### config.mk
export PLATFORM = asap7
export DESIGN_NAME = corr_peak_detect
export DESIGN_NICKNAME = d
export VERILOG_FILES = /design/src/rtl/corr_peak_detect.sv
export SDC_FILE = /design/constraint.sdc
export NUM_CORES = 2
export LEC_CHECK = 0
export ABC_AREA = 1
export BUFFER_PORTS_ARGS = -buffer_cell BUFx2_ASAP7_75t_R
export CAP_MARGIN = 10
export CORE_ASPECT_RATIO = 1.2
export CORE_MARGIN = 1
export CORE_UTILIZATION = 50
export CORNER = TC
export DETAILED_ROUTE_END_ITERATION = 12
export GPL_ROUTABILITY_DRIVEN = 0
export PLACE_DENSITY = 0.65
export SLEW_MARGIN = 20
export SYNTH_ARGS = -nofsm -noshare
export SYNTH_HDL_FRONTEND = slang
export SYNTH_SLANG_ARGS = --single-unit
### constraint.sdc
# times in ps, capacitances in fF
create_clock -name aclk -period 2390 [get_ports aclk]
set_input_delay 119.5 -clock aclk [delete_from_list [all_inputs] [get_ports aclk]]
set_output_delay 119.5 -clock aclk [all_outputs]
set_load 10 [all_outputs]
### src/rtl/corr_peak_detect.sv
// Peak |x|^2 tracker for the correlator IFFT output: joins the RE/IM lanes,
// squares each sample, finds the frame maximum and its index, and emits one report per frame.
//
// Ports
//   aclk, areset        clock; synchronous active-high reset
//   S_AXIS_RE_*         real lane: tdata, tvalid, tlast, tready
//   S_AXIS_IM_*         imaginary lane: tdata, tvalid, tready (no tlast)
//   cfg_threshold       detect threshold, captured on the first beat of each frame
//   M_AXIS_PEAK_*       64-bit report
//                         [31:0]  peak |x|^2
//                         [47:32] peak index
//                         [48]    detect
//                         [49]    len_err
module corr_peak_detect #(
  parameter int DATA_W    = 16,
  parameter int FRAME_LEN = 1024,
  parameter int IDX_W     = 10
) (
  input  logic                       aclk,
  input  logic                       areset,
  input  logic signed [DATA_W-1:0]   S_AXIS_RE_tdata,
  input  logic                       S_AXIS_RE_tvalid,
  input  logic                       S_AXIS_RE_tlast,
  output logic                       S_AXIS_RE_tready,
  input  logic signed [DATA_W-1:0]   S_AXIS_IM_tdata,
  input  logic                       S_AXIS_IM_tvalid,
  output logic                       S_AXIS_IM_tready,
  input  logic [2*DATA_W-1:0]        cfg_threshold,
  output logic [63:0]                M_AXIS_PEAK_tdata,
  output logic                       M_AXIS_PEAK_tvalid,
  input  logic                       M_AXIS_PEAK_tready
);

  localparam int MAG_W = 2 * DATA_W;
  localparam logic [IDX_W-1:0] LAST_IDX = IDX_W'(FRAME_LEN - 1);

  typedef enum logic [1:0] {
    IDLE, ACC, FLUSH, HOLD
  } state_t;

  state_t state_q, state_d;

  logic [IDX_W-1:0] cnt_q;
  logic [MAG_W-1:0] thr_q;
  logic             err_q;
  logic [MAG_W-1:0] max_q;
  logic [IDX_W-1:0] idx_q;

  logic                     p1_v, p2_v, p3_v;
  logic signed [DATA_W-1:0] p1_re, p1_im;
  logic [IDX_W-1:0]         p1_idx, p2_idx, p3_idx;
  logic [MAG_W-1:0]         p2_sq_re, p2_sq_im, p3_mag;

  logic signed [MAG_W-1:0]  re_ext, im_ext;
  logic signed [MAG_W-1:0]  prod_re, prod_im;

  logic acc_en, beat, at_last, end_beat, len_bad;
  logic drained, rep_done;

  // Lanes are joined: neither side is taken without the other.
  assign acc_en  = !areset && (state_q == IDLE || state_q == ACC);
  assign S_AXIS_RE_tready = acc_en & S_AXIS_IM_tvalid;
  assign S_AXIS_IM_tready = acc_en & S_AXIS_RE_tvalid;
  assign beat    = acc_en & S_AXIS_RE_tvalid & S_AXIS_IM_tvalid;

  // A frame closes on tlast or on the counter, whichever comes first.
  assign at_last  = (cnt_q == LAST_IDX);
  assign end_beat = beat & (S_AXIS_RE_tlast | at_last);
  assign len_bad  = S_AXIS_RE_tlast ^ at_last;

  assign re_ext  = MAG_W'(p1_re);
  assign im_ext  = MAG_W'(p1_im);
  assign prod_re = re_ext * re_ext;
  assign prod_im = im_ext * im_ext;

  assign drained  = !p1_v && !p2_v && !p3_v;
  assign rep_done = (state_q == HOLD) && M_AXIS_PEAK_tready;

  always_comb begin
    state_d = state_q;
    unique case (state_q)
      IDLE:  if (beat) state_d = end_beat ? FLUSH : ACC;
      ACC:   if (end_beat) state_d = FLUSH;
      FLUSH: if (drained) state_d = HOLD;
      HOLD:  if (M_AXIS_PEAK_tready) state_d = IDLE;
    endcase
  end

  always_ff @(posedge aclk) begin
    if (areset) begin
      state_q  <= IDLE;
      cnt_q    <= '0;
      thr_q    <= '0;
      err_q    <= 1'b0;
      max_q    <= '0;
      idx_q    <= '0;
      p1_v     <= 1'b0;
      p2_v     <= 1'b0;
      p3_v     <= 1'b0;
      p1_re    <= '0;
      p1_im    <= '0;
      p1_idx   <= '0;
      p2_sq_re <= '0;
      p2_sq_im <= '0;
      p2_idx   <= '0;
      p3_mag   <= '0;
      p3_idx   <= '0;
    end else begin
      state_q <= state_d;

      if (beat) cnt_q <= end_beat ? '0 : cnt_q + IDX_W'(1);
      if (beat && state_q == IDLE) thr_q <= cfg_threshold;
      if (end_beat) err_q <= len_bad;

      p1_v   <= beat;
      p1_re  <= S_AXIS_RE_tdata;
      p1_im  <= S_AXIS_IM_tdata;
      p1_idx <= cnt_q;

      p2_v     <= p1_v;
      p2_sq_re <= $unsigned(prod_re);
      p2_sq_im <= $unsigned(prod_im);
      p2_idx   <= p1_idx;

      // Worst case is 2 * 2^30, which still fits unsigned in MAG_W.
      p3_v   <= p2_v;
      p3_mag <= p2_sq_re + p2_sq_im;
      p3_idx <= p2_idx;

      // Strict compare keeps the earliest index on ties.
      if (p3_v && (p3_idx == '0 || p3_mag > max_q)) begin
        max_q <= p3_mag;
        idx_q <= p3_idx;
      end

      if (rep_done) begin
        max_q <= '0;
        idx_q <= '0;
        cnt_q <= '0;
        err_q <= 1'b0;
      end
    end
  end

  assign M_AXIS_PEAK_tvalid = (state_q == HOLD);

  always_comb begin
    M_AXIS_PEAK_tdata = '0;
    if (state_q == HOLD) begin
      M_AXIS_PEAK_tdata[MAG_W-1:0]  = max_q;
      M_AXIS_PEAK_tdata[32 +: IDX_W] = idx_q;
      M_AXIS_PEAK_tdata[48]         = (max_q >= thr_q);
      M_AXIS_PEAK_tdata[49]         = err_q;
    end
  end

endmodule

After elaboration in Yosys (flattened, before gate mapping)

Index checks and enable logic that the tools add are counted.

Memories: 0
Bits of input ports: 70
Flip-flop bits (word level): 248
Latch bits: 0
RAM bits: 0
ROM bits: 0

Bitwise logic cells: 6
Div/mod/pow operators: 0
Equal/unequal tests: 8
$lt $le $gt $ge: 2
Reduce and logical (&&, ||, !) cells: 16
Multiplexer cells: 9
Add/subtract/negate cells: 2
Shifts and indexed selects: 0
Multiply operators: 2

Operators by type and width:

| cell                    | number |
|---|---|
| $mul A16 B16 Y32        | 2 |
| $mux W42                | 1 |
| $add A32 B32 Y32        | 1 |
| $ge A32 B32 Y1          | 1 |
| $gt A32 B32 Y1          | 1 |
| $mux W2                 | 6 |
| $add A10 B1 Y10 const B | 1 |
| $eq A10 B10 Y1 const B  | 1 |
| $logic_not A10 Y1       | 1 |
| $mux W10                | 1 |
| $pmux W2 S4             | 1 |
| $logic_and A1 B1 Y1     | 6 |
| $ne A2 B2 Y1 const B    | 3 |
| $and A1 B1 Y1           | 4 |
| $eq A2 B2 Y1 const B    | 2 |
| $logic_not A1 Y1        | 4 |
| $reduce_and A4 Y1       | 1 |
| $eq A2 B1 Y1 const B    | 1 |
| $logic_not A2 Y1        | 1 |
| $logic_or A1 B1 Y1      | 2 |
| $ne A2 B1 Y1 const B    | 1 |
| $reduce_or A2 Y1        | 1 |
| $or A1 B1 Y1            | 1 |
| $xor A1 B1 Y1           | 1 |

Longest topological paths before layout

Depth in word-level cells: 9
Gate-level depth with buffers: 28
Depth with buffers taken out: 27

Worst setup path before layout

No wires, ideal clock.

Kind: register to register
From: reg p1_im[15]
To: reg p2_sq_im[31]
Setup slack: 1533.9 ps
Data arrival time: 834.6 ps
Library setup time: 21.5 ps
Period minus slack after synthesis: 856.1 ps
Required time: 2368.5 ps
Cell stages (with the launch flop): 25
Path through: DFFHQNx1 INVx2 BUFx2 AO21x1 AND4x1 AO21x1 INVx1 FAx1 INVx1 FAx1 FAx1 INVx1 FAx1 INVx1 FAx1 NOR2x1 INVx1 AND2x2 AND3x1 INVx1 NOR3x1 NOR2x1 INVx1 OAI21x1 AOI21x1

Longest elaborated chain between the ends: 1

Ends and longest elaborated chain:

| what                   | RTL line | RTL |
|---|---|---|
| start, declared        | 50       | `logic signed [DATA_W-1:0] p1_re, p1_im;` |
| start signal, assigned | 117      | `p1_im <= S_AXIS_IM_tdata;` |
| $mul A16 B16 Y32       | 74       | `assign prod_im = im_ext * im_ext;` |
| end signal, assigned   | 122      | `p2_sq_im <= $unsigned(prod_im);` |
| end, declared          | 52       | `logic [MAG_W-1:0] p2_sq_re, p2_sq_im, p3_mag;` |

Every way passes these cells.
A chain may end at the register's enable or synchronous reset.

Worst setup path after layout

From: reg p1_re[15]
To: reg p2_sq_re[26]

Longest elaborated chain between the ends: 1

Ends and longest elaborated chain:

| what                   | RTL line | RTL |
|---|---|---|
| start, declared        | 50       |  |
| start signal, assigned | 116      | `p1_re <= S_AXIS_RE_tdata;` |
| $mul A16 B16 Y32       | 73       | `assign prod_re = re_ext * re_ext;` |
| end signal, assigned   | 121      | `p2_sq_re <= $unsigned(prod_re);` |
| end, declared          | 52       |  |

Every way passes these cells.

==> flow_metrics.env <==
export IMPL_synthCells=3511
export IMPL_cp_arrival_ps=1085
export IMPL_finalSetupTns_ps=0
export IMPL_drt_iter0_drc=537
export IMPL_p_seq_share_pct=23.4
export IMPL_rows=115
export IMPL_layout_commonest_cell="INVx1"
export IMPL_yosysTopAreaCell="DFFHQNx1"
export IMPL_diodes=0
export IMPL_dr_total_vias=26000
export IMPL_fillCellCount=4536
export IMPL_ys_warn_count=1
export IMPL_leakagePower_nw=355
export IMPL_cellPowerDensity_nw_per_um2=1770
export IMPL_tightest_slew_ps=224
export IMPL_initial_utilization_pct=50.5
export IMPL_min_path_type="reg -> reg"
export IMPL_p_int_mw=0.422
export IMPL_switchingPower_mw=0.323
export IMPL_hold_depth=1
export IMPL_syn_avg_cell_area_um2=0.116
export IMPL_synth_seq_area_share_pct=17.6
export IMPL_pin_count=137
export IMPL_cts_buffers=16
export IMPL_synth_cell_types=46
export IMPL_overflow=0
export IMPL_clkSinkCount=246
export IMPL_final_setup_viol_count=0
export IMPL_first_global_vias=24700
export IMPL_htreeDepth=1
export IMPL_cts_buffer_depth=3
export IMPL_ant_nets=0
export IMPL_wl_m4_um=540
export IMPL_reg2reg_depth=20
export IMPL_end_kind="flip-flop"
export IMPL_drc=0
export IMPL_layout_common_cells="INVx1, NOR2x1, FAx1"
export IMPL_worstSetupPathType="reg -> reg"
export IMPL_p_sw_share_pct=43.4
export IMPL_cts_tree="done"
export IMPL_cts_repair_resize_count=0
export IMPL_drtPass1Iterations=4
export IMPL_route_m3_wl_mm=3.97
export IMPL_worstPathMaxFanout=24
export IMPL_max_cap_violations=0
export IMPL_portBuffers=116
export IMPL_num_nets_final=3925
export IMPL_min_period_over_period_pct=42.6
export IMPL_hold_slack_ps=44.1
export IMPL_synth_area_um2=408
export IMPL_synth_top_cell_area_share_pct=17.6
export IMPL_max_vdd_ir_drop_mv=0.885
export IMPL_drive_gt1_share_pct=27.3
export IMPL_min_period_ps=1018
export IMPL_comb_power_share_pct=63.1
export IMPL_cts_reportedPaths_clkPinSlew_ps=18
export IMPL_synth_top_cells_by_area="DFFHQNx1, FAx1, XOR2x2"
export IMPL_cts_hold_buf=0
export IMPL_core_region_area_um2=808
export IMPL_fmax_mhz=982
export IMPL_wirelength_mm=7.62
export IMPL_die_w_um=28.1
export IMPL_grt_usage_pct=9.92
export IMPL_clock_latency_ps=89
export IMPL_final_hold_violation_count=0
export IMPL_die_area_um2=935
export IMPL_critPathLaunchType="flip-flop"
export IMPL_ys_seq_elements=246
export IMPL_postCtsSetupRepairBufs=0
export IMPL_maxSlewViolCount=0
export IMPL_run_status="completed"
export IMPL_grt_setup_unrepaired="no"
export IMPL_wl_per_cell_um=1.99
export IMPL_grt_pass1_wl_mm=12.4
export IMPL_syn_to_final_growth_pct=3.32
export IMPL_worstPathRequired_ps=2457
export IMPL_clkPwrFrac_pct=13.5
export IMPL_die_y_um=33.3
export IMPL_skew_ps=11.7
export IMPL_slew_headroom_pct=29.9
export IMPL_drt_m2_wl_mm=2.98
export IMPL_root_buffer="BUFx8"
export IMPL_vias_per_cell=6.80
export IMPL_dp_hpwl_mm=6.32
export IMPL_grt_max_degree=71
## Yosys cell counts, drive strengths merged
master	n
AOI211	5
AOI21	147
AO31	1
OA21	73
MAJ	19
OR2	12
NAND3	13
AO221	15
BUF	152
AND4	8
AND2	284
OAI21	110
AO32	73
AND5	2
OAI22	3
AO22	32
NOR3	2
TIELO	1
OR3	28
DFFHQN	246
AOI221	7
NOR2	425
AOI22	7
XOR2	326
INV	753
AO21	152
XNOR2	37
AND3	60
NAND2	133
FA	330
OA211	30
OR4	25
## flip-flops by register name (all words and copies together) (netlist names), 2 cells and up
register / count
p1_idx: 10
cnt_q: 10
p2_sq_re: 31
state_q: 2
p2_sq_im: 31
p2_idx: 10
p3_idx: 10
p1_re: 16
idx_q: 10
p3_mag: 32
max_q: 32
p1_im: 16
thr_q: 32
## critical path, stage by stage (launching register included)
cell	delay (ps)
DFFHQNx1	143
INVx1	140
NAND2x1	52
FAx1	82
FAx1	58
INVx1	22
FAx1	43
INVx1	20
FAx1	43
INVx1	22
FAx1	43
INVx1	19
FAx1	70
XOR2x2	55
AND2x2	25
AND2x2	24
AOI221x1	29
NAND2x1	35
AND3x1	36
OAI21x1	13
AOI21x1	12
## worst paths after layout
path / from / end / slack [ps]
setup / recovery: p1_re[15] / p2_sq_re[26] / 1372
hold / removal: p1_idx[0] / p2_idx[0] / 44
setup reg to reg: p1_re[15] / p2_sq_re[26] / 1372
hold reg to reg: p1_idx[0] / p2_idx[0] / 44
## area by class of cell
| cell class | instances | area (um2) | share of cell area [%] |
|---|---|---|---|
| timing repair buffer | 128 | 9.77 | 2.32 |
| tap | 288 | 8.40 | 1.99 |
| inverter | 753 | 33.3 | 7.89 |
| tie | 21 | 0.919 | 0.218 |
| clock inverter | 3 | 0.583 | 0.138 |
| multi-input combinational | 2359 | 291 | 69.0 |
| sequential | 246 | 71.7 | 17.0 |
| clock buffer | 25 | 6.23 | 1.48 |
## power by group through the flow
stage,Combinational (mW),Clock [mW],Sequential (mW)
CTS,0.474,0.103,0.176
detailed placement,0.473,0,0.180
finish,0.470,0.100,0.175
floorplan,0.441,0,0.172
global route,0.497,0.106,0.176
global placement,0.471,0,0.180
## through the flow
step | cell area [um2] | power [mW] | utilization, % | setup slack [ps] | std cells
floorplan | 409 | 0.613 | - | 1534 | 3531
global placement | 415 | 0.651 | 51.3 | 1386 | 3793
detailed placement | 415 | 0.653 | 51.4 | 1379 | 3795
CTS | 422 | 0.752 | 52.2 | 1373 | 3823
global route | 422 | 0.779 | 52.2 | 1327 | 3823
finish | 422 | 0.746 | 52.2 | 1372 | 3823
## cell families after synthesis
logic type	synth area share (%)
AOI/OAI and AO/OA	17.9
xor gates and xnor gates	14.3
adders and majority gates	17.1
buffers and inverters	11.2
DFF	17.6
other	0.0107
and+or+nand+nor	22.0
## per-layer routing
metal | vias to the layer above | share of wire (%) | track usage [%]
M7 | - | 0 | 0
M6 | 0 | 0 | 0
M5 | 0 | 1.6 | 1.20
M4 | 102 | 7.1 | 1.38
M3 | 1154 | 52 | 21.4
M2 | 14700 | 39 | 24.0
M1 | 10100 | - | -
(Power assumes the default switching activity.)
